This run uses the ASAP7 PDK with modified .lib files. The gates' delay, capacitance and power values were changed, so the results differ from those of the original ASAP7. The other PDK files (.lef, .gds, wire RC) are unchanged.

### config.mk
export PLATFORM = asap7
export DESIGN_NAME = command_sequencer
export DESIGN_NICKNAME = d
export VERILOG_FILES = /design/src/rtl/cmd_pkg.sv /design/src/rtl/pulse_stretcher.sv /design/src/rtl/command_sequencer.sv
export SDC_FILE = /design/constraint.sdc
export NUM_CORES = 1
export LEC_CHECK = 0
export ABC_AREA = 1
export BUFFER_PORTS_ARGS = -buffer_cell BUFx2_ASAP7_75t_R
export CORE_ASPECT_RATIO = 1.75
export CORE_UTILIZATION = 40
export CORNER = TC
export DETAILED_ROUTE_END_ITERATION = 8
export PLACE_DENSITY = 0.57
export SYNTH_ARGS = -nofsm -noshare
export SYNTH_HDL_FRONTEND = slang
export SYNTH_SLANG_ARGS = --single-unit
export TC_NLDM_LIB_FILES = /design/modified/asap7sc7p5t_AO_RVT_TT_nldm_211120.lib /design/modified/asap7sc7p5t_INVBUF_RVT_TT_nldm_220122.lib /design/modified/asap7sc7p5t_OA_RVT_TT_nldm_211120.lib /design/modified/asap7sc7p5t_SIMPLE_RVT_TT_nldm_211120.lib /design/modified/asap7sc7p5t_SEQ_RVT_TT_nldm_220123.lib
### constraint.sdc
# times in ps, capacitances in fF
create_clock -name clk -period 360 [get_ports clk]
set_input_delay 54 -clock clk [delete_from_list [all_inputs] [get_ports clk]]
set_output_delay 54 -clock clk [all_outputs]
set_load 1 [all_outputs]
### src/rtl/cmd_pkg.sv
// Shared definitions for the ground-link command sequencer: opcodes, frame header
// and the frame-decoder state encoding.
package cmd_pkg;

  localparam logic [7:0] HEADER_DEFAULT = 8'hEB;

  localparam logic [7:0] OPC_START = 8'h55;
  localparam logic [7:0] OPC_STOP  = 8'h5A;
  localparam logic [7:0] OPC_EXPO  = 8'hA5;
  localparam logic [7:0] OPC_RESET = 8'hAA;

  typedef enum logic [1:0] {
    IDLE = 2'd0,
    OPC  = 2'd1,
    PAR  = 2'd2,
    CHK  = 2'd3
  } state_t;

  function automatic logic is_legal_opcode(input logic [7:0] op);
    return (op == OPC_START) || (op == OPC_STOP) || (op == OPC_EXPO) || (op == OPC_RESET);
  endfunction

endpackage

### src/rtl/pulse_stretcher.sv
// Turns a one-cycle trigger into a pulse PULSE_CYCLES wide; a trigger during an
// active pulse reloads the count so the output stays continuous.
module pulse_stretcher #(
  parameter int unsigned PULSE_CYCLES = 16
) (
  input  logic clk,
  input  logic rst,
  input  logic trigger,
  output logic pulse
);

  localparam int unsigned CW = $clog2(PULSE_CYCLES + 1);
  localparam logic [CW-1:0] LOAD = CW'(PULSE_CYCLES);

  logic [CW-1:0] count_q;

  // NOTE: state registers use non-blocking assignments so every flop samples
  // pre-edge values, independent of block ordering.
  always_ff @(posedge clk or posedge rst) begin
    if (rst) begin
      count_q <= '0;
    end else if (trigger) begin
      count_q <= LOAD;
    end else if (count_q != '0) begin
      count_q <= count_q - 1'b1;
    end
  end

  assign pulse = (count_q != '0);

endmodule

### src/rtl/command_sequencer.sv
// Frames and validates HEADER/OPCODE/PARAM/CHK command bytes from the link receiver
// and drives capture enable, exposure load and the timed system-reset request.
module command_sequencer
  import cmd_pkg::*;
#(
  parameter int unsigned TIMEOUT_CYCLES   = 1_000_000,
  parameter int unsigned RST_PULSE_CYCLES = 16,
  parameter logic [7:0]  HEADER           = HEADER_DEFAULT
) (
  input  logic       clk,
  input  logic       rst,
  input  logic       command_latch,
  input  logic [7:0] command_data,
  output logic       capture_en,
  output logic [7:0] exposure_value,
  output logic       exposure_load,
  output logic       request_reset_signal,
  output logic       cmd_error,
  output logic       busy
);

  localparam int unsigned TW = (TIMEOUT_CYCLES > 1) ? $clog2(TIMEOUT_CYCLES) : 1;
  localparam logic [TW-1:0] TIMER_MAX = TW'(TIMEOUT_CYCLES - 1);

  state_t        state, state_next;
  logic [7:0]    opcode_q, param_q;
  logic [TW-1:0] timer_q;

  logic       capture_en_d, exposure_load_d, cmd_error_d, reset_trigger;
  logic [7:0] exposure_d;
  logic       timed_out;

  // Timer restarts on every byte and saturates so a long idle never wraps.
  always_ff @(posedge clk or posedge rst) begin
    if (rst) begin
      timer_q <= '0;
    end else if (command_latch) begin
      timer_q <= '0;
    end else if (timer_q != TIMER_MAX) begin
      timer_q <= timer_q + 1'b1;
    end
  end

  assign timed_out = (state != IDLE) && !command_latch && (timer_q == TIMER_MAX);

  // NOTE: every always_comb output gets a default first, so no path leaves a
  // signal unassigned and no latch is inferred.
  always_comb begin
    state_next      = state;
    capture_en_d    = capture_en;
    exposure_d      = exposure_value;
    exposure_load_d = 1'b0;
    cmd_error_d     = 1'b0;
    reset_trigger   = 1'b0;

    if (command_latch) begin
      unique case (state)
        IDLE: if (command_data == HEADER) state_next = OPC;
        OPC:  state_next = PAR;
        PAR:  state_next = CHK;
        CHK: begin
          state_next = IDLE;
          if ((command_data == (opcode_q ^ param_q)) && is_legal_opcode(opcode_q)) begin
            unique case (opcode_q)
              OPC_START: capture_en_d = 1'b1;
              OPC_STOP:  capture_en_d = 1'b0;
              OPC_EXPO: begin
                exposure_d      = param_q;
                exposure_load_d = 1'b1;
              end
              default: begin
                capture_en_d  = 1'b0;
                reset_trigger = 1'b1;
              end
            endcase
          end else begin
            cmd_error_d = 1'b1;
          end
        end
        default: state_next = IDLE;
      endcase
    end else if (timed_out) begin
      state_next  = IDLE;
      cmd_error_d = 1'b1;
    end
  end

  always_ff @(posedge clk or posedge rst) begin
    if (rst) begin
      state          <= IDLE;
      opcode_q       <= '0;
      param_q        <= '0;
      capture_en     <= 1'b0;
      exposure_value <= '0;
      exposure_load  <= 1'b0;
      cmd_error      <= 1'b0;
    end else begin
      state          <= state_next;
      capture_en     <= capture_en_d;
      exposure_value <= exposure_d;
      exposure_load  <= exposure_load_d;
      cmd_error      <= cmd_error_d;
      if (command_latch && state == OPC) opcode_q <= command_data;
      if (command_latch && state == PAR) param_q  <= command_data;
    end
  end

  assign busy = (state != IDLE);

  pulse_stretcher #(
    .PULSE_CYCLES(RST_PULSE_CYCLES)
  ) u_reset_pulse (
    .clk    (clk),
    .rst    (rst),
    .trigger(reset_trigger),
    .pulse  (request_reset_signal)
  );

endmodule

### asap7_excerpts/config.mk
# Some lines of asap7/config.mk
# A value set with ?= is a default, which the design's own settings replace.
export DONT_USE_CELLS          = *x1p*_ASAP7* *xp*_ASAP7*
export DONT_USE_CELLS          += SDF* ICG*
export IO_PLACER_H             ?= M4
export IO_PLACER_V             ?= M5
export PLACE_DENSITY ?= 0.60
export MIN_ROUTING_LAYER       ?= M2
export MIN_CLK_ROUTING_LAYER   ?= M4
export MAX_ROUTING_LAYER       ?= M7
### asap7_excerpts/tech.lef
# Some lines of asap7/lef/asap7_tech_1x_201209.lef
LAYER M1
  TYPE ROUTING ;
  DIRECTION VERTICAL ;
  PITCH 0.036 ;
  WIDTH 0.018 ;
END M1
LAYER M2
  TYPE ROUTING ;
  DIRECTION HORIZONTAL ;
  WIDTH 0.018 ;
  PITCH 0.045 0.036 ;
END M2
LAYER M3
  TYPE ROUTING ;
  DIRECTION VERTICAL ;
  PITCH 0.036 ;
  WIDTH 0.018 ;
END M3
LAYER M4
  TYPE ROUTING ;
  DIRECTION HORIZONTAL ;
  PITCH 0.048 ;
  WIDTH 0.024 ;
END M4
LAYER M5
  TYPE ROUTING ;
  DIRECTION VERTICAL ;
  PITCH 0.048 ;
  WIDTH 0.024 ;
END M5
LAYER M6
  TYPE ROUTING ;
  DIRECTION HORIZONTAL ;
  PITCH 0.064 ;
  WIDTH 0.032 ;
END M6
LAYER M7
  TYPE ROUTING ;
  DIRECTION VERTICAL ;
  PITCH 0.064 ;
  WIDTH 0.032 ;
  TYPE ROUTING ;
  DIRECTION VERTICAL ;
END M7
# Some lines of asap7/lef/asap7sc7p5t_28_R_1x_220121a.lef
SITE asap7sc7p5t
  CLASS CORE ;
  SIZE 0.054 BY 0.270 ;
END asap7sc7p5t
### asap7_excerpts/setRC.tcl
# Some lines of asap7/setRC.tcl
# kohm/um and fF/um, for estimates until the routed wires are extracted.
set_layer_rc -layer M2 -resistance 4.62311E-02 -capacitance 1.84542E-01
set_layer_rc -layer M3 -resistance 3.63251E-02 -capacitance 1.53955E-01
set_layer_rc -layer M4 -resistance 2.03083E-02 -capacitance 1.89434E-01
set_layer_rc -layer M5 -resistance 1.93005E-02 -capacitance 1.71593E-01
set_layer_rc -layer M6 -resistance 1.18619E-02 -capacitance 1.76146E-01
set_layer_rc -layer M7 -resistance 1.25311E-02 -capacitance 1.47030E-01
set_wire_rc -signal -resistance 3.23151E-02 -capacitance 1.73323E-01
set_wire_rc -clock -resistance 5.13971E-02 -capacitance 1.44549E-01
### asap7_excerpts/modified/cells.lib
/* Modified .lib (not the original ASAP7 values) */
/* Excerpt of the modified library that the flow read. Cells: for some kinds of gate, the type with
   the most total area after synthesis of run 1. It also covers part of the worst setup path after
   synthesis of run 1. Some of that path's arcs have their delay table, with only the index points
   near the path's slews and loads. Where several tables fit an arc's edges, the slowest sets its
   delay; tables that set no delay on this path are left out. Further tables are examples, with
   their first few index points only. Units and nominal conditions, the same in each file, are given
   once. Other cells, attributes and tables are omitted. */
/* /design/modified/asap7sc7p5t_AO_RVT_TT_nldm_211120.lib (modified) */
library (asap7sc7p5t_AO_RVT_TT_nldm_211120) {
  delay_model : table_lookup;
  capacitive_load_unit (1,ff);
  leakage_power_unit : "1pW";
  time_unit : "1ps";
  voltage_unit : "1V";
  nom_voltage : 0.7;
  lu_table_template (delay_template_7x7_x1) {
    variable_1 : input_net_transition;
    variable_2 : total_output_net_capacitance;
  }
  power_lut_template (power_template_7x7_x1) {
    variable_1 : input_transition_time;
    variable_2 : total_output_net_capacitance;
  }
  cell (AO21x1_ASAP7_75t_R) {
    area : 0.08748;
    leakage_power () {
      value : 202.626;
    }
    pin (Y) {
      direction : output;
      function : "(A1 * A2) + (B)";
      internal_power () {
        related_pin : "B";
        when : "(!A1 * !A2)";
        rise_power (power_template_7x7_x1) {
          index_1 ("5, 10");
          index_2 ("0.72, 1.44, 2.88");
          values ( \
            "0.158683, 0.165048, 0.170259", \
            "0.152152, 0.158157, 0.163559" \
          );
        }
      }
    }
    pin (A1) {
      direction : input;
      capacitance : 0.578266;
    }
    pin (A2) {
      direction : input;
      capacitance : 0.592821;
    }
    pin (B) {
      direction : input;
      capacitance : 0.593566;
    }
  }
  cell (AOI21x1_ASAP7_75t_R) {
    area : 0.11664;
    pin (Y) {
      direction : output;
      function : "(!A1 * !B) + (!A2 * !B)";
      timing () {
        related_pin : "B";
        timing_sense : negative_unate;
        timing_type : combinational;
        when : "(A1 * !A2)";
        cell_rise (delay_template_7x7_x1) {
          index_1 ("10, 20");
          index_2 ("0.36, 0.72, 1.44");
          values ( \
            "12.3656, 14.1049, 17.6402", \
            "15.6925, 17.8567, 21.5077" \
          );
        }
      }
    }
    pin (A1) {
      direction : input;
      capacitance : 1.15702;
    }
    pin (A2) {
      direction : input;
      capacitance : 1.00182;
    }
    pin (B) {
      direction : input;
      capacitance : 1.17974;
    }
  }
}
/* /design/modified/asap7sc7p5t_INVBUF_RVT_TT_nldm_220122.lib (modified) */
library (asap7sc7p5t_INVBUF_RVT_TT_nldm_211120) {
  lu_table_template (delay_template_7x7_x1) {
    variable_1 : input_net_transition;
    variable_2 : total_output_net_capacitance;
  }
  cell (BUFx2_ASAP7_75t_R) {
    area : 0.0729;
    leakage_power () {
      value : 155.526;
    }
    pin (Y) {
      direction : output;
      function : "A";
    }
    pin (A) {
      direction : input;
      capacitance : 0.55565;
    }
  }
  cell (BUFx3_ASAP7_75t_R) {
    area : 0.08748;
    pin (Y) {
      direction : output;
      function : "A";
      timing () {
        related_pin : "A";
        timing_sense : positive_unate;
        timing_type : combinational;
        cell_rise (delay_template_7x7_x1) {
          index_1 ("5, 10, 20, 40");
          index_2 ("2.88, 5.76, 11.52");
          values ( \
            "22.0013, 27.2357, 37.0018", \
            "24.1838, 29.415, 39.1922", \
            "28.2355, 33.4316, 43.1039", \
            "34.8056, 40.0886, 49.8827" \
          );
        }
      }
    }
    pin (A) {
      direction : input;
      capacitance : 0.654774;
    }
  }
  cell (INVx1_ASAP7_75t_R) {
    area : 0.04374;
    leakage_power () {
      value : 53.2052;
    }
    pin (Y) {
      direction : output;
      function : "!A";
      timing () {
        related_pin : "A";
        timing_sense : negative_unate;
        timing_type : combinational;
        cell_rise (delay_template_7x7_x1) {
          index_1 ("20, 40");
          index_2 ("1.44, 2.88, 5.76");
          values ( \
            "27.3308, 37.8846, 58.0989", \
            "37.0505, 50.5426, 71.5318" \
          );
        }
      }
    }
    pin (A) {
      direction : input;
      capacitance : 0.743914;
    }
  }
}
/* /design/modified/asap7sc7p5t_OA_RVT_TT_nldm_211120.lib (modified) */
library (asap7sc7p5t_OA_RVT_TT_nldm_211120) {
  lu_table_template (delay_template_7x7_x1) {
    variable_1 : input_net_transition;
    variable_2 : total_output_net_capacitance;
  }
  cell (OAI21x1_ASAP7_75t_R) {
    area : 0.11664;
    leakage_power () {
      value : 259.157;
    }
    pin (Y) {
      direction : output;
      function : "(!A1 * !A2) + (!B)";
      timing () {
        related_pin : "A1";
        timing_sense : negative_unate;
        timing_type : combinational;
        cell_rise (delay_template_7x7_x1) {
          index_1 ("5, 10, 20");
          index_2 ("0.72, 1.44, 2.88");
          values ( \
            "17.8737, 22.8038, 32.5884", \
            "20.4981, 25.4777, 35.324", \
            "25.9417, 31.1798, 41.0603" \
          );
        }
      }
    }
    pin (A1) {
      direction : input;
      capacitance : 0.923292;
    }
    pin (A2) {
      direction : input;
      capacitance : 0.790573;
    }
    pin (B) {
      direction : input;
      capacitance : 1.03807;
    }
  }
}
/* /design/modified/asap7sc7p5t_SIMPLE_RVT_TT_nldm_211120.lib (modified) */
library (asap7sc7p5t_SIMPLE_RVT_TT_nldm_211120) {
  lu_table_template (delay_template_7x7_x1) {
    variable_1 : input_net_transition;
    variable_2 : total_output_net_capacitance;
  }
  power_lut_template (power_template_7x7_x1) {
    variable_1 : input_transition_time;
    variable_2 : total_output_net_capacitance;
  }
  cell (AND3x1_ASAP7_75t_R) {
    area : 0.08748;
    leakage_power () {
      value : 193.459;
    }
    pin (Y) {
      direction : output;
      function : "(A * B * C)";
    }
    pin (A) {
      direction : input;
      capacitance : 0.501292;
    }
    pin (B) {
      direction : input;
      capacitance : 0.470063;
    }
    pin (C) {
      direction : input;
      capacitance : 0.469446;
    }
  }
  cell (AND3x2_ASAP7_75t_R) {
    area : 0.10206;
    pin (Y) {
      direction : output;
      function : "(A * B * C)";
      timing () {
        related_pin : "A";
        timing_sense : positive_unate;
        timing_type : combinational;
        cell_rise (delay_template_7x7_x1) {
          index_1 ("40, 80");
          index_2 ("1.44, 2.88, 5.76");
          values ( \
            "54.783, 61.0666, 71.5333", \
            "67.3306, 73.8019, 84.4575" \
          );
        }
      }
    }
    pin (A) {
      direction : input;
      capacitance : 0.501889;
    }
    pin (B) {
      direction : input;
      capacitance : 0.468184;
    }
    pin (C) {
      direction : input;
      capacitance : 0.496497;
    }
  }
  cell (NAND2x1_ASAP7_75t_R) {
    area : 0.08748;
    leakage_power () {
      value : 91.2355;
    }
    pin (Y) {
      direction : output;
      function : "(!A) + (!B)";
      timing () {
        related_pin : "B";
        timing_sense : negative_unate;
        timing_type : combinational;
        cell_fall (delay_template_7x7_x1) {
          index_1 ("10, 20, 40");
          index_2 ("0.72, 1.44");
          values ( \
            "10.5868, 13.3568", \
            "13.2805, 17.0414", \
            "16.7748, 21.969" \
          );
        }
      }
    }
    pin (A) {
      direction : input;
      capacitance : 1.17832;
    }
    pin (B) {
      direction : input;
      capacitance : 1.17849;
    }
  }
  cell (NOR2x1_ASAP7_75t_R) {
    area : 0.08748;
    leakage_power () {
      value : 109.144;
    }
    pin (Y) {
      direction : output;
      function : "(!A * !B)";
      internal_power () {
        related_pin : "B";
        rise_power (power_template_7x7_x1) {
          index_1 ("5, 10, 20");
          index_2 ("0.72, 1.44, 2.88");
          values ( \
            "0.237204, 0.241853, 0.245194", \
            "0.229684, 0.236837, 0.238821", \
            "0.22452, 0.228332, 0.232567" \
          );
        }
      }
    }
    pin (A) {
      direction : input;
      capacitance : 0.981333;
    }
    pin (B) {
      direction : input;
      capacitance : 0.996836;
    }
  }
  cell (NOR2x2_ASAP7_75t_R) {
    area : 0.1458;
    pin (Y) {
      direction : output;
      function : "(!A * !B)";
      timing () {
        related_pin : "B";
        timing_sense : negative_unate;
        timing_type : combinational;
        cell_rise (delay_template_7x7_x1) {
          index_1 ("40, 80, 160");
          index_2 ("1.44, 2.88, 5.76");
          values ( \
            "31.4872, 40.7864, 55.6185", \
            "40.0217, 52.7975, 72.9709", \
            "50.7981, 67.8978, 94.7224" \
          );
        }
      }
    }
    pin (A) {
      direction : input;
      capacitance : 1.89217;
    }
    pin (B) {
      direction : input;
      capacitance : 2.00981;
    }
  }
  cell (OR2x2_ASAP7_75t_R) {
    area : 0.08748;
    leakage_power () {
      value : 186.231;
    }
    pin (Y) {
      direction : output;
      function : "(A) + (B)";
      timing () {
        related_pin : "A";
        timing_sense : positive_unate;
        timing_type : combinational;
        cell_rise (delay_template_7x7_x1) {
          index_1 ("5, 10");
          index_2 ("1.44, 2.88");
          values ( \
            "32.5208, 38.4507", \
            "35.6216, 41.5796" \
          );
        }
      }
    }
    pin (A) {
      direction : input;
      capacitance : 0.628329;
    }
    pin (B) {
      direction : input;
      capacitance : 0.645747;
    }
  }
  cell (TIEHIx1_ASAP7_75t_R) {
    area : 0.04374;
    leakage_power () {
      value : 1.65721;
    }
    pin (H) {
      direction : output;
      function : "1";
    }
  }
  cell (XOR2x2_ASAP7_75t_R) {
    area : 0.16038;
    leakage_power () {
      value : 332.62;
    }
    pin (Y) {
      direction : output;
      function : "(A * !B) + (!A * B)";
      timing () {
        related_pin : "A";
        timing_sense : positive_unate;
        timing_type : combinational;
        when : "!B";
        cell_rise (delay_template_7x7_x1) {
          index_1 ("5, 10");
          index_2 ("1.44, 2.88");
          values ( \
            "30.0125, 35.1025", \
            "31.5842, 36.6707" \
          );
        }
      }
    }
    pin (A) {
      direction : input;
      capacitance : 0.810337;
    }
    pin (B) {
      direction : input;
      capacitance : 0.855387;
    }
  }
}
/* /design/modified/asap7sc7p5t_SEQ_RVT_TT_nldm_220123.lib (modified) */
library (asap7sc7p5t_SEQ_RVT_TT_nldm_220123) {
  lu_table_template (delay_template_7x7) {
    variable_1 : input_net_transition;
    variable_2 : total_output_net_capacitance;
  }
  power_lut_template (passive_power_template_7x1) {
    variable_1 : input_transition_time;
  }
  cell (DFFASRHQNx1_ASAP7_75t_R) {
    area : 0.37908;
    leakage_power () {
      value : 294.326;
    }
    pin (QN) {
      direction : output;
      function : "IQN";
      timing () {
        related_pin : "CLK";
        timing_sense : non_unate;
        timing_type : rising_edge;
        cell_fall (delay_template_7x7) {
          index_1 ("5, 10, 20");
          index_2 ("2.88, 5.76");
          values ( \
            "70.5769, 84.6776", \
            "72.3927, 86.4932", \
            "75.9215, 90.0246" \
          );
        }
      }
    }
    pin (CLK) {
      direction : input;
      capacitance : 0.425867;
      internal_power () {
        when : "(!D * !RESETN * !SETN * !QN)";
        rise_power (passive_power_template_7x1) {
          index_1 ("5, 10");
          values ( \
            "0.448584, 0.443701" \
          );
        }
      }
    }
    pin (D) {
      direction : input;
      capacitance : 0.516745;
    }
    pin (RESETN) {
      direction : input;
      capacitance : 0.680607;
    }
    pin (SETN) {
      direction : input;
      capacitance : 0.993094;
    }
    ff (IQN,IQNN) {
      clear : "!SETN";
      clocked_on : "CLK";
      next_state : "!D";
      preset : "!RESETN";
    }
  }
}
Results with the modified .lib:
# Word level (Yosys, flattened, before mapping)
# Cells that the tools add are included.
[word_totals]
reg_bits = 54
elab_cells = 65
out_inout_bits = 13
in_bits = 11
[op_classes]
mux = 21
n_bitwise = 2
reduce_logical = 19
n_eq_ne = 12
addsub = 2
[ops]
columns = ["operator", "count"]
rows = [
  ["20-bit two-way mux", 2],
  ["8-bit == test, second input constant", 3],
  ["20-bit by 1-bit adder with 20-bit output, second input constant", 1],
  ["20-bit == test, second input constant", 1],
  ["20-bit != test, second input constant", 1],
  ["8-bit by 7-bit == test with 1-bit output, second input constant", 2],
  ["1-bit two-way mux", 12],
  ["5-bit two-way mux", 2],
  ["8-bit == test", 1],
  ["2-bit one-hot mux with 4 select lines", 1],
  ["4-bit AND reduction", 2],
  ["2-bit nonzero test", 4],
  ["8-bit XOR", 1],
  ["2-bit two-way mux", 3],
  ["1-bit logical AND", 5],
  ["5-bit nonzero test", 1],
  ["5-bit by 1-bit subtractor with 5-bit output, second input constant", 1],
  ["2-bit == test, second input constant", 2],
  ["1-bit logical OR", 3],
  ["3-bit != test, second input constant", 1],
  ["3-bit OR reduction", 1],
  ["2-bit by 1-bit == test with 1-bit output, second input constant", 1],
  ["2-bit zero test", 1],
  ["1-bit one-hot mux with 2 select lines", 1],
  ["other kinds (3)", 3],
]

# Depth between registers and ports, before layout
# Gate-level depths: netlist of run 1.
[logic_depth]
ltp_word = 9
ltp_mapped = 9
mapped_depth_nobuf = 8

# By module
# From an unflattened synthesis of run 1, not the netlist that was laid out.
[hier_totals]
cells_unflattened = 339
area_unflattened_um2 = 49.499
[by_module_without_submodules]
columns = ["module", "area_per_inst_um2", "instances", "cells_each", "seq_area_each_um2"]
rows = [
  ["command_sequencer", 45.271, 1, 312, 18.575],
  ["pulse_stretcher", 4.228, 1, 27, 1.895],
]

# Least setup slack after synthesis of run 1
# OpenSTA, ideal clock, no wires.
[synth_path]
kind = "register -> register"
from = "register timer_q[1]"
to = "register timer_q[18]"
path_buffers = 1
setup_time_ps = 29.3
required_time_ps = 330.7
slack_ps = -45.3
period_less_slack_ps = 405.3
stages_incl_launch_ff = 10
arrival_ps = 376.0
cell_sequence = "DFFASRHQNx1 NOR2x2 AND3x2 AND2x2 BUFx3 NAND2x1 INVx1 NAND2x1 AO21x1 AOI21x1"
[synth_between]
elab_chain_cells = 3
elab_cells_between_ends = 5
cone_classes = "1 x add/sub; 1 x eq/ne; 2 x mux; 1 x reduce/logical"
[synth_lines]
columns = ["element", "line_no", "text"]
rows = [
  ["start: declaration", "command_sequencer.sv:27", "logic [TW-1:0] timer_q;"],
  ["start signal: assignment", "command_sequencer.sv:40", "timer_q <= timer_q + 1'b1;"],
  ["20-bit by 1-bit adder with 20-bit output", "command_sequencer.sv:40", ""],
  ["20-bit two-way mux", "command_sequencer.sv:39", "end else if (timer_q != TIMER_MAX) begin"],
  ["20-bit two-way mux", "command_sequencer.sv:37", "end else if (command_latch) begin"],
]
# Several ways; a longest one is shown, not always the timed one. The select of a mux whose other input is x is not followed.
# A chain may end at the register's enable or synchronous reset.

# Worst setup path in the final report of run 1
[layout_path]
from = "register opcode_q[0]"
to = "register exposure_value[1]"
[layout_between]
elab_chain_cells = 6
elab_cells_between_ends = 11
cone_classes = "5 x eq/ne; 1 x bitwise; 5 x reduce/logical"
[layout_lines]
columns = ["element", "line_no", "text"]
rows = [
  ["start: declaration", "command_sequencer.sv:26", "logic [7:0] opcode_q, param_q;"],
  ["start signal: assignment", "command_sequencer.sv:103", "if (command_latch && state == OPC) opcode_q <= command_data;"],
  ["8-bit by 7-bit == test with 1-bit output", "cmd_pkg.sv:20", "return (op == OPC_START) || (op == OPC_STOP) || (op == OPC_EXPO) || (op == OPC_RESET);"],
  ["1-bit logical OR (3 in series)", "cmd_pkg.sv:20", ""],
  ["1-bit logical AND", "command_sequencer.sv:63", "if ((command_data == (opcode_q ^ param_q)) && is_legal_opcode(opcode_q)) begin"],
  ["4-bit AND reduction (no source line) (*)", "n/a", ""],
  ["end signal: assignment", "command_sequencer.sv:100", "exposure_value <= exposure_d;"],
  ["end: declaration", "command_sequencer.sv:15", "output logic [7:0] exposure_value,"],
]
# Mark *: on every way between the ends. The rest lies on a longest branch, timed or not.

# Cells and area after synthesis of run 1, for the excerpt's cell types
[synth_cells_by_type]
columns = ["cell_type", "count", "area_um2"]
rows = [
  ["DFFASRHQNx1", 54, 20.470],
  ["AO21x1", 30, 2.624],
  ["NOR2x1", 27, 2.362],
  ["OAI21x1", 20, 2.333],
  ["AND3x1", 25, 2.187],
  ["NAND2x1", 25, 2.187],
  ["INVx1", 49, 2.143],
  ["XOR2x2", 12, 1.925],
  ["AOI21x1", 10, 1.166],
  ["NOR2x2", 5, 0.729],
  ["BUFx2", 9, 0.656],
  ["OR2x2", 4, 0.350],
  ["AND3x2", 1, 0.102],
  ["BUFx3", 1, 0.087],
  ["TIEHIx1", 1, 0.044],
  ["other types (16)", 67, 9.273],
  ["all cells", 340, 48.639],
]

# Slew, load and delay along the worst setup path after synthesis of run 1
# OpenSTA, ideal clock, no wires.
[synth_path_start]
kind = "register -> register"
launch_clock_arrival_ps = 0.0
[synth_path_arcs]
columns = ["cell_type", "arc", "edges", "in_slew_ps", "load_fF", "arc_delay_ps"]
rows = [
  ["DFFASRHQNx1", "CLK -> QN", "rise -> fall", 0.0, 4.02, 74.3],
  ["NOR2x2", "B -> Y", "fall -> rise", 47.7, 2.26, 38.8],
  ["AND3x2", "A -> Y", "rise -> rise", 47.8, 4.16, 68.2],
  ["AND2x2", "A -> Y", "rise -> rise", 40.1, 0.65, 37.3],
  ["BUFx3", "A -> Y", "rise -> rise", 13.8, 7.66, 34.2],
  ["NAND2x1", "A -> Y", "rise -> fall", 32.9, 2.44, 24.2],
  ["INVx1", "A -> Y", "fall -> rise", 27.5, 1.66, 32.8],
  ["NAND2x1", "B -> Y", "rise -> fall", 38.7, 1.03, 18.7],
  ["AO21x1", "A1 -> Y", "fall -> fall", 21.8, 1.18, 32.2],
  ["AOI21x1", "B -> Y", "fall -> rise", 16.1, 0.52, 15.3],
]
[synth_capture]
arrival_ps = 376.0
required_time_ps = 330.7
slack_ps = -45.3

Results with the modified .lib:
==> flow_metrics.env, run 1 <==
export IMPL_status="finished, violations left"
export IMPL_violations="setup timing"
export IMPL_ys_types=31
export IMPL_fin_crit_ps=384
export IMPL_end_kind="flop"
export IMPL_m4_length_um=35
export IMPL_clk_latency_ps=74
export IMPL_timing_rr_start="opcode_q[0]$_DFFE_PP0P_"
export IMPL_tightest_slew_ps=120
export IMPL_critPathRequiredTime_ps=413
export IMPL_design_core_area_sq_um=118
export IMPL_viasPerCell=5.59
export IMPL_rsz0062_at_grt="true"
export IMPL_power_leakage_nw=66.1
export IMPL_synth_ff_type="DFFASRHQNx1"
export IMPL_fin_worst_skew_ps=4.74
export IMPL_fin_cells=597
export IMPL_cts_tree="done"
export IMPL_fmax_ghz=2.60
export IMPL_slew_headroom_pct=62.5
export IMPL_dr_wl_m3_um=567
export IMPL_dieArea_sq_um=171
export IMPL_num_io_pins=24
export IMPL_synth_cells=340
export IMPL_hold_viol_final=0
export IMPL_cts_sinks=54
export IMPL_dp_hpwl_um=740
export IMPL_syn_avg_cell_area_sq_um=0.143
export IMPL_rows=53
export IMPL_powerDensity_nw_per_um2=13800
export IMPL_vias=3336
export IMPL_drive_above_1_share_pct=39.3
export IMPL_portBuffers=23
export IMPL_synth_seq_cells=54
export IMPL_fin_nets=501
export IMPL_netlist_area_sq_um=48.6
export IMPL_wl_per_cell_um=1.53
export IMPL_yosysSeqAreaShare_pct=42.1
export IMPL_highest_layer="M5"
export IMPL_numCtsBuffers=5
export IMPL_areaGrowthSynthToFinish_pct=31.2
export IMPL_num_antenna_cells=0
export IMPL_yosys_warnings=1
export IMPL_drt_iter0_markers=35
export IMPL_setup_viol=17
export IMPL_timing_rr_end="exposure_value[1]$_DFFE_PP0P_"
export IMPL_worst_r2r_setup_slack_ps=-24
export IMPL_vdd_drop_max_mv=3.07
export IMPL_place_inst=583
export IMPL_setup_ws_ps=-24.0
export IMPL_wl_um=913
export IMPL_initial_utilization_pct=41.1
export IMPL_crit_start="opcode_q[0]$_DFFE_PP0P_"
export IMPL_htreeDepth=2
export IMPL_grt_pass1_vias=3346
export IMPL_path_clk_slew_ps=34
export IMPL_ant_nets=0
export IMPL_post_route_util_pct=54.0
export IMPL_clockBufferDepth=2
export IMPL_fin_crit_sh_pct=107
export IMPL_pre_cts_slack_ps=-25.5
export IMPL_drc_errors=0
export IMPL_grt_max_degree=33
export IMPL_r2r_cells=8
export IMPL_place_congestion=0.553
export IMPL_startpoint_type="flop"
export IMPL_grt_ovfl_total=0
export IMPL_fin_hold_ws_ps=8.82
export IMPL_die_w_um=10.3
export IMPL_cp_endpoint="exposure_value[1]$_DFFE_PP0P_"
export IMPL_maxCapViolCount=0
export IMPL_grt_pass1_wl_um=1530
export IMPL_critPathKind="reg -> reg"
export IMPL_m2Wirelength_um=280
export IMPL_dr_pass1_iters=3
export IMPL_die_y_um=16.6
export IMPL_worstPathMaxFanout=5
export IMPL_crit_arrival_ps=437
export IMPL_async_flop_share_pct=100
export IMPL_cts_root_buf="BUFx4"
export IMPL_slew_viol_final=0
export IMPL_hold_class="in -> async"
export IMPL_grt_usage_pct=6.87
cell families (layout without fill, tap and decap cells):
kind of cell	count (synthesis)	count (layout)	synth area share (%)
xor+xnor	20	20	6.59
other cells	1	54	0.0899
compound gates	80	80	19.9
buf+inv	59	157	5.94
simple gates	126	126	25.4
flops	54	54	42.1
worst max-delay path: stages (launching register included):
cell and delay, ps:
DFFASRHQNx1 92, XOR2x2 59, NAND2x1 23, AOI22x1 23, NAND2x2 30, NOR2x2 50, BUFx3 44, AO31x2 28
OAI21x1 13
sequential cells by signal, summed over array words and instances (netlist names):
signal / cells
timer_q: 20
exposure_value: 8
opcode_q: 8
param_q: 8
u_reset_pulse.count_q: 5
state: 2
capture_en: 1
cmd_error: 1
exposure_load: 1
area by class of cell:
cell class | instances | area (sq um)
Clock buffer | 8 | 0.962
Fill cell | 654 | 54.4
Inverter | 49 | 2.25
Multi-Input combinational cell | 226 | 26.0
Sequential cell | 54 | 20.5
Tap cell | 106 | 3.09
Tie cell | 54 | 2.36
Timing Repair Buffer | 100 | 8.65
metal layers:
layer  global-route usage (%)  up-vias
M1                          -     1356
M2                       11.4     1865
M3                       17.7       95
M4                       1.21       20
M5                       2.30        0
M6                          0        0
M7                          0        -
cell usage in the layout (no fill, tap or decap), types with 7 or more instances in the layout:
cell type / n
BUFx3: 73
DFFASRHQNx1: 54
TIEHIx1: 54
INVx1: 43
AO21x1: 30
NOR2x1: 25
BUFx2: 24
AND3x1: 21
NAND2x1: 21
OAI21x1: 20
AND2x2: 13
XOR2x2: 12
NAND2x2: 10
AOI21x1: 10
AO31x2: 9
AND4x1: 8
XNOR2x2: 8
NOR2x2: 7
synth_stat cells, types with 2 or more instances:
cell	instances	area, sq um
OR2x2	4	0.350
AO31x2	9	2.10
OA21x2	5	0.510
XOR2x2	12	1.92
DFFASRHQNx1	54	20.5
NOR2x2	5	0.729
INVx1	49	2.14
AOI21x1	10	1.17
NAND2x1	25	2.19
AND5x1	2	0.233
OAI21x1	20	2.33
AOI22x1	2	0.292
NOR2x1	27	2.36
AO21x1	30	2.62
AND2x2	16	1.40
NAND2x2	6	0.875
BUFx2	9	0.656
XNOR2x2	8	1.28
OR4x1	2	0.204
AND3x1	25	2.19
NAND3x2	2	0.583
OR3x1	2	0.175
AND4x1	8	0.816
report_power, final:
group	total (mW)	internal, mW	switching (mW)
combinational	0.433	0.234	0.199
clock	0.0957	0.0439	0.0518
sequential	0.355	0.315	0.0396
total	0.883	0.593	0.291
repair_timing:
action                     in CTS  in global routing
resized for setup               4                  5
pin swaps                      13                  9
cloned                          0                  0
setup endpoints to repair      29                 25
setup buffers                   5                  1
hold buffers                    0                  0
how the worst min path moves through the flow:
stage | startpoint | endpoint | slack, ps | cells past startpoint
global placement | timer_q[18]$_DFFE_PP0P_ | timer_q[18]$_DFFE_PP0P_ | 82 | 2
floorplan | command_data[0] | opcode_q[0]$_DFFE_PP0P_ | 65 | 1
CTS | command_data[5] | param_q[5]$_DFFE_PP0P_ | 8 | 2
finish | rst | param_q[1]$_DFFE_PP0P_ | 9 | 2
global route | command_data[5] | param_q[5]$_DFFE_PP0P_ | 6 | 2
detailed placement | timer_q[18]$_DFFE_PP0P_ | timer_q[18]$_DFFE_PP0P_ | 83 | 2
through the flow:
step / setup TNS (ps) / total power, mW / instance area [sq um]
2_1_floorplan: -445 / 0.687 / 51.6
3_3_place_gp: -313 / 0.780 / 61.9
3_5_place_dp: -382 / 0.783 / 61.9
4_1_cts: -282 / 0.885 / 63.5
5_1_grt: -538 / 0.912 / 63.8
6_report: -297 / 0.883 / 63.8
Power figures use the tool's default switching activity.
==> run 2: changes to the inputs <==
- CORE_MARGIN: not set -> 1
- CTS_CLUSTER_DIAMETER: not set -> 30
- RECOVER_POWER: not set -> 25
Results with the modified .lib:
==> run 2 against run 1 <==
  * The flow finishes with violations (slew limit, setup timing)
  * Register-to-register slack barely moved
  * Global-route usage unchanged
  * Sequential share of layout area rose by 0.051 points
  * Hold slack improved by 1.1 ps
  * Setup slack is the same
  * Wire length unchanged
  * Final area shrank 0.16%
  * Sequential power is essentially flat
  * Clock power about the same
  * Critical endpoint unchanged
  * Largest cell class unchanged
==> flow_metrics.env, run 2 (synthesized netlist as in run 1, its figures left out) <==
export IMPL_slew_viol_final=24
export IMPL_tightest_slew_ps=326
export IMPL_drive_above_1_share_pct=39.1
export IMPL_rsz0062_at_grt="true"
export IMPL_grt_ovfl_total=0
export IMPL_dr_pass1_iters=3
export IMPL_num_antenna_cells=0
export IMPL_path_buf_inv=1
export IMPL_fmax_ghz=2.60
export IMPL_dr_wl_m3_um=567
export IMPL_cts_sinks=54
export IMPL_cts_root_buf="BUFx4"
export IMPL_num_io_pins=24
export IMPL_n_fill_cell=655
export IMPL_critPathRequiredTime_ps=413
export IMPL_setup_viol=17
export IMPL_maxCapViolCount=0
export IMPL_numCtsBuffers=5
export IMPL_viasPerCell=5.59
export IMPL_hold_buffers=0
export IMPL_most_common_layout_cells="BUFx3, DFFASRHQNx1, TIEHIx1"
export IMPL_powerDensity_nw_per_um2=13900
export IMPL_crit_arrival_ps=437
export IMPL_wl_per_cell_um=1.53
export IMPL_hold_class="in -> reg"
export IMPL_cp_slowest_cell="DFFASRHQNx1"
export IMPL_startpoint_type="flop"
export IMPL_final_common_cell="BUFx3"
export IMPL_die_y_um=16.6
export IMPL_fin_crit_sh_pct=107
export IMPL_ant_nets=0
export IMPL_power_leakage_nw=65.9
export IMPL_hold_viol_final=0
export IMPL_initial_utilization_pct=41.1
export IMPL_place_inst=583
export IMPL_status="finished, violations left"
export IMPL_wl_um=913
export IMPL_fin_cells=597
export IMPL_fin_crit_ps=384
export IMPL_pre_cts_slack_ps=-25.5
export IMPL_clockBufferDepth=2
export IMPL_timing_rr_start="opcode_q[0]$_DFFE_PP0P_"
export IMPL_slowest_delay_ps=92
export IMPL_largest_reg_flops=20
export IMPL_end_kind="flop"
export IMPL_cp_top_family="simple AND/OR/NAND/NOR gates"
export IMPL_m2Wirelength_um=280
export IMPL_holdCritStartpoint="command_data[5]"
export IMPL_fin_nets=501
export IMPL_setup_ws_ps=-24.0
export IMPL_vias=3339
export IMPL_crit_chain="XOR2x2 -> NAND2x1 -> AOI22x1 -> NAND2x2 -> NOR2x2 -> BUFx3 -> AO31x2 -> OAI21x1"
export IMPL_violations="slew limit, setup timing"
export IMPL_rows=53
export IMPL_grt_pass1_vias=3346
export IMPL_drc_errors=0
export IMPL_grt_usage_pct=6.87
export IMPL_drt_iter0_markers=35
export IMPL_portBuffers=23
export IMPL_design_core_area_sq_um=118
export IMPL_largest_register="timer_q"
export IMPL_vdd_drop_max_mv=3.08
export IMPL_htreeDepth=2
export IMPL_fin_worst_skew_ps=4.74
export IMPL_m4_length_um=35
export IMPL_path_clk_slew_ps=34
export IMPL_cts_tree="done"
export IMPL_grt_max_degree=33
export IMPL_place_congestion=0.553
export IMPL_dieArea_sq_um=171
export IMPL_dp_hpwl_um=740
export IMPL_critPathKind="reg -> reg"
export IMPL_grt_pass1_wl_um=1530
export IMPL_crit_start="opcode_q[0]$_DFFE_PP0P_"
export IMPL_die_w_um=10.3
export IMPL_worstPathMaxFanout=5
export IMPL_areaGrowthSynthToFinish_pct=31.0
export IMPL_clk_latency_ps=74
export IMPL_slew_headroom_pct=-2.00
run 2: cell count changes in the layout (fill, tap and decap cells not counted):
cell    delta
INVx1      +1
BUFx2      +1
INVx3      -1
BUFx6f     -1
run 2: timing repair:
action,4_1_cts,5_1_grt
pin swaps,13,9
setup buffers,5,1
gates resized for setup,4,5
endpoints found under the setup margin,29,25
run 2: report_power, final:
part | switching (mW) | internal (mW) | leakage (nW)
combinational | 0.199 | 0.233 | 55.5
clock | 0.0518 | 0.0439 | 1.38
sequential | 0.0396 | 0.315 | 9.07
total | 0.291 | 0.593 | 65.9
run 2: path summary, 6_finish.rpt:
kind | endpoint | slack [ps] | cells past startpoint
setup / recovery | exposure_value[1]$_DFFE_PP0P_ | -24 | 8
hold / removal | param_q[5]$_DFFE_PP0P_ | 10 | 2
setup reg to reg | exposure_value[1]$_DFFE_PP0P_ | -24 | 8
hold reg to reg | timer_q[18]$_DFFE_PP0P_ | 82 | 2
max in group asynchronous | timer_q[14]$_DFFE_PP0P_ | 100 | 3
min in group asynchronous | param_q[1]$_DFFE_PP0P_ | 66 | 2
run 2: per-stage QoR:
stage          TNS (ps)  total power, mW  hold slack (ps)  utilization, %  instance area (sq um)
2_1_floorplan      -445            0.687             64.9               -                   51.6
3_3_place_gp       -313            0.780             81.8            52.4                   61.9
3_5_place_dp       -382            0.783             82.6            52.4                   61.9
4_1_cts            -282            0.885             7.84            53.7                   63.5
5_1_grt            -538            0.911             5.61            53.9                   63.7
6_report           -297            0.883             9.90            53.9                   63.7
run 2: worst register-to-register path, delay by kind of cell, from the launching register on:
kind / cells / stage delay, ps
DFF: 1 / 92
and+or+nand+nor: 3 / 104
xor gates and xnor gates: 1 / 60
buffers and inverters: 1 / 44
AOI/OAI and AO/OA: 3 / 64
run 2: per-layer routing:
metal  part of all wire, %  up-vias  GRT usage (%)
M7                       0        -              0
M6                       0        0              0
M4                     3.8       20           1.21
M1                       -     1356              -
M3                      62       95           17.7
M2                      31     1868           11.4
M5                     3.3        0           2.30
run 2: final cells by class:
| cell class | instances | area [sq um] | share of cell area (%) |
|---|---|---|---|
| Multi-Input combinational cell | 226 | 26.0 | 40.9 |
| Sequential cell | 54 | 20.5 | 32.1 |
| Timing Repair Buffer | 100 | 8.57 | 13.5 |
| Tap cell | 106 | 3.09 | 4.85 |
| Tie cell | 54 | 2.36 | 3.71 |
| Inverter | 49 | 2.22 | 3.48 |
| Clock buffer | 8 | 0.962 | 1.51 |
==> run 3: changes to the inputs <==
--- a/config.mk
+++ b/config.mk
@@ -15,3 +15,3 @@
 export DETAILED_ROUTE_END_ITERATION = 8
-export PLACE_DENSITY = 0.57
+export PLACE_DENSITY = 0.55
 export RECOVER_POWER = 25
@@ -21 +21,2 @@
 export TC_NLDM_LIB_FILES = /design/modified/asap7sc7p5t_AO_RVT_TT_nldm_211120.lib /design/modified/asap7sc7p5t_INVBUF_RVT_TT_nldm_220122.lib /design/modified/asap7sc7p5t_OA_RVT_TT_nldm_211120.lib /design/modified/asap7sc7p5t_SIMPLE_RVT_TT_nldm_211120.lib /design/modified/asap7sc7p5t_SEQ_RVT_TT_nldm_220123.lib
+export TNS_END_PERCENT = 50
==> constraint.sdc (replaced) <==
# times in ps, capacitances in fF
create_clock -name clk -period 460 [get_ports clk]
set_input_delay 115 -clock clk [delete_from_list [all_inputs] [get_ports clk]]
set_output_delay 115 -clock clk [all_outputs]
set_load 1 [all_outputs]
Results with the modified .lib:
==> run 3 against run 2 <==
  * The flow now finishes without violations
  * Hold slack gained 50 ps
  * Wire length decreased by 4.5%
  * Cell count down 11%
  * Via count down 11%
  * Sequential share of layout area up 3.5 points
  * Critical endpoint is now request_reset_signal
  * Largest cell class unchanged
  * Largest power group is now sequential cells
==> flow_metrics.env, run 3 (synthesized netlist as in run 1, its figures left out) <==
export IMPL_status="completed"
export IMPL_rows=53
export IMPL_num_antenna_cells=0
export IMPL_grt_pass1_vias=3040
export IMPL_critPathRequiredTime_ps=345
export IMPL_die_y_um=16.6
export IMPL_wl_per_cell_um=1.64
export IMPL_switching_share_pct=33.1
export IMPL_tightest_slew_ps=270
export IMPL_most_common_layout_cells="DFFASRHQNx1, TIEHIx1, INVx1"
export IMPL_grt_usage_pct=6.65
export IMPL_drc_errors=0
export IMPL_grt_ovfl_total=0
export IMPL_vias=2962
export IMPL_numCtsBuffers=5
export IMPL_slew_headroom_pct=15.6
export IMPL_dr_pass1_iters=3
export IMPL_dp_hpwl_um=707
export IMPL_total_power_uw=653
export IMPL_hold_viol_final=0
export IMPL_maxCapViolCount=0
export IMPL_ant_nets=0
export IMPL_die_w_um=10.3
export IMPL_initial_utilization_pct=41.1
export IMPL_r2r_cells=6
export IMPL_setup_viol=0
export IMPL_clk_latency_ps=75
export IMPL_drt_iter0_markers=32
export IMPL_drive_above_1_share_pct=26.7
export IMPL_cts_sinks=54
export IMPL_power_frac_comb_pct=41.8
export IMPL_largest_register="timer_q"
export IMPL_slew_viol_final=0
export IMPL_vdd_drop_max_mv=2.55
export IMPL_powerDensity_nw_per_um2=11400
export IMPL_switchingPower_uw=217
export IMPL_portBuffers=23
export IMPL_grt_pass1_wl_um=1470
export IMPL_timing_rr_start="opcode_q[0]$_DFFE_PP0P_"
export IMPL_pwr_share_clk_pct=13.7
export IMPL_end_kind="primary output"
export IMPL_tns_ps=0
export IMPL_worst_r2r_setup_slack_ps=39
export IMPL_fin_nets=437
export IMPL_power_internal_uw=437
export IMPL_min_to="timer_q[19]$_DFFE_PP0P_"
export IMPL_viasPerCell=5.56
export IMPL_num_io_pins=24
export IMPL_hold_depth=2
export IMPL_hold_class="in -> reg"
export IMPL_dieArea_sq_um=171
export IMPL_place_congestion=0.571
export IMPL_holdCritStartpoint="command_latch"
export IMPL_design_core_area_sq_um=118
export IMPL_critPathKind="reg -> out"
export IMPL_clockBufferDepth=2
export IMPL_fmax_ghz=2.29
export IMPL_cts_root_buf="BUFx4"
export IMPL_power_leakage_nw=52.6
export IMPL_fin_crit_ps=437
export IMPL_timing_rr_end="exposure_value[2]$_DFFE_PP0P_"
export IMPL_cts_tree="done"
export IMPL_fin_crit_sh_pct=94.9
export IMPL_crit_arrival_ps=322
export IMPL_fin_hold_ws_ps=60.0
export IMPL_path_clk_slew_ps=37
export IMPL_startpoint_type="flop"
export IMPL_fin_worst_skew_ps=4.93
export IMPL_worstPathMaxFanout=3
export IMPL_seqPwrFrac_pct=44.4
export IMPL_rsz0062_at_grt="false"
export IMPL_largest_reg_flops=20
export IMPL_wl_um=872
export IMPL_htreeDepth=2
export IMPL_areaGrowthSynthToFinish_pct=18.2
export IMPL_grt_max_degree=55
==> run 3: how the worst max path moves through the flow <==
stage | start | to | slack (ps) | cells after the start
after floorplan | command_data[6] | exposure_value[0]$_DFFE_PP0P_ | 47 | 7
after global placement | command_data[6] | exposure_value[3]$_DFFE_PP0P_ | 21 | 9
after detailed placement | command_data[6] | exposure_value[3]$_DFFE_PP0P_ | 19 | 9
after CTS | timer_q[1]$_DFFE_PP0P_ | timer_q[13]$_DFFE_PP0P_ | 14 | 6
after global routing | u_reset_pulse.count_q[0]$_DFFE_PP0P_ | request_reset_signal | 6 | 4
final | u_reset_pulse.count_q[0]$_DFFE_PP0P_ | request_reset_signal | 23 | 4
==> run 3: stage by stage <==
stage	instances	worst slack, ps	utilization, %	area, sq um
floorplan	393	46.6	-	51.0
global placement	525	21.2	47.5	56.2
detailed placement	525	18.9	47.5	56.2
CTS	533	13.8	48.6	57.4
global route	533	6.10	48.6	57.5
finish	533	23.4	48.6	57.5
==> run 3: routing by layer <==
| metal | track usage (%) | wire length (um) |
|---|---|---|
| M2 | 11.3 | 276 |
| M7 | 0 | 0 |
| M5 | 1.92 | 21 |
| M3 | 17.0 | 540 |
| M6 | 0 | 0 |
| M4 | 1.35 | 33 |
==> run 3: critical path, stage by stage, from the launching register on <==
cell	delay, ps
DFFASRHQNx1	75
AND2x2	43
AND3x1	57
NAND2x1	34
BUFx2	37
==> run 3: final cells by class <==
cell class              count  area [sq um]
repair buffers             36          2.86
multi-input cells         226          25.3
fillers                   689          60.8
inverters                  49          2.17
tie cells                  54          2.36
flip-flops and latches     54          20.5
clock inverters             1        0.0729
well taps                 106          3.09
clock buffers               7          1.15
==> run 3: power groups by stage <==
stage          clock network (mW)  registers [mW]  logic, mW
2_1_floorplan                   0           0.291      0.247
3_3_place_gp                    0           0.298      0.273
3_5_place_dp                    0           0.298      0.275
4_1_cts                    0.0917           0.291      0.276
5_1_grt                    0.0959           0.294      0.287
6_report                   0.0896           0.290      0.273
==> run 3: timing repair <==
item	in CTS	in global routing
setup buffers	0	0
hold buffers	0	0
gates resized for setup	0	1
setup endpoints to repair	0	2
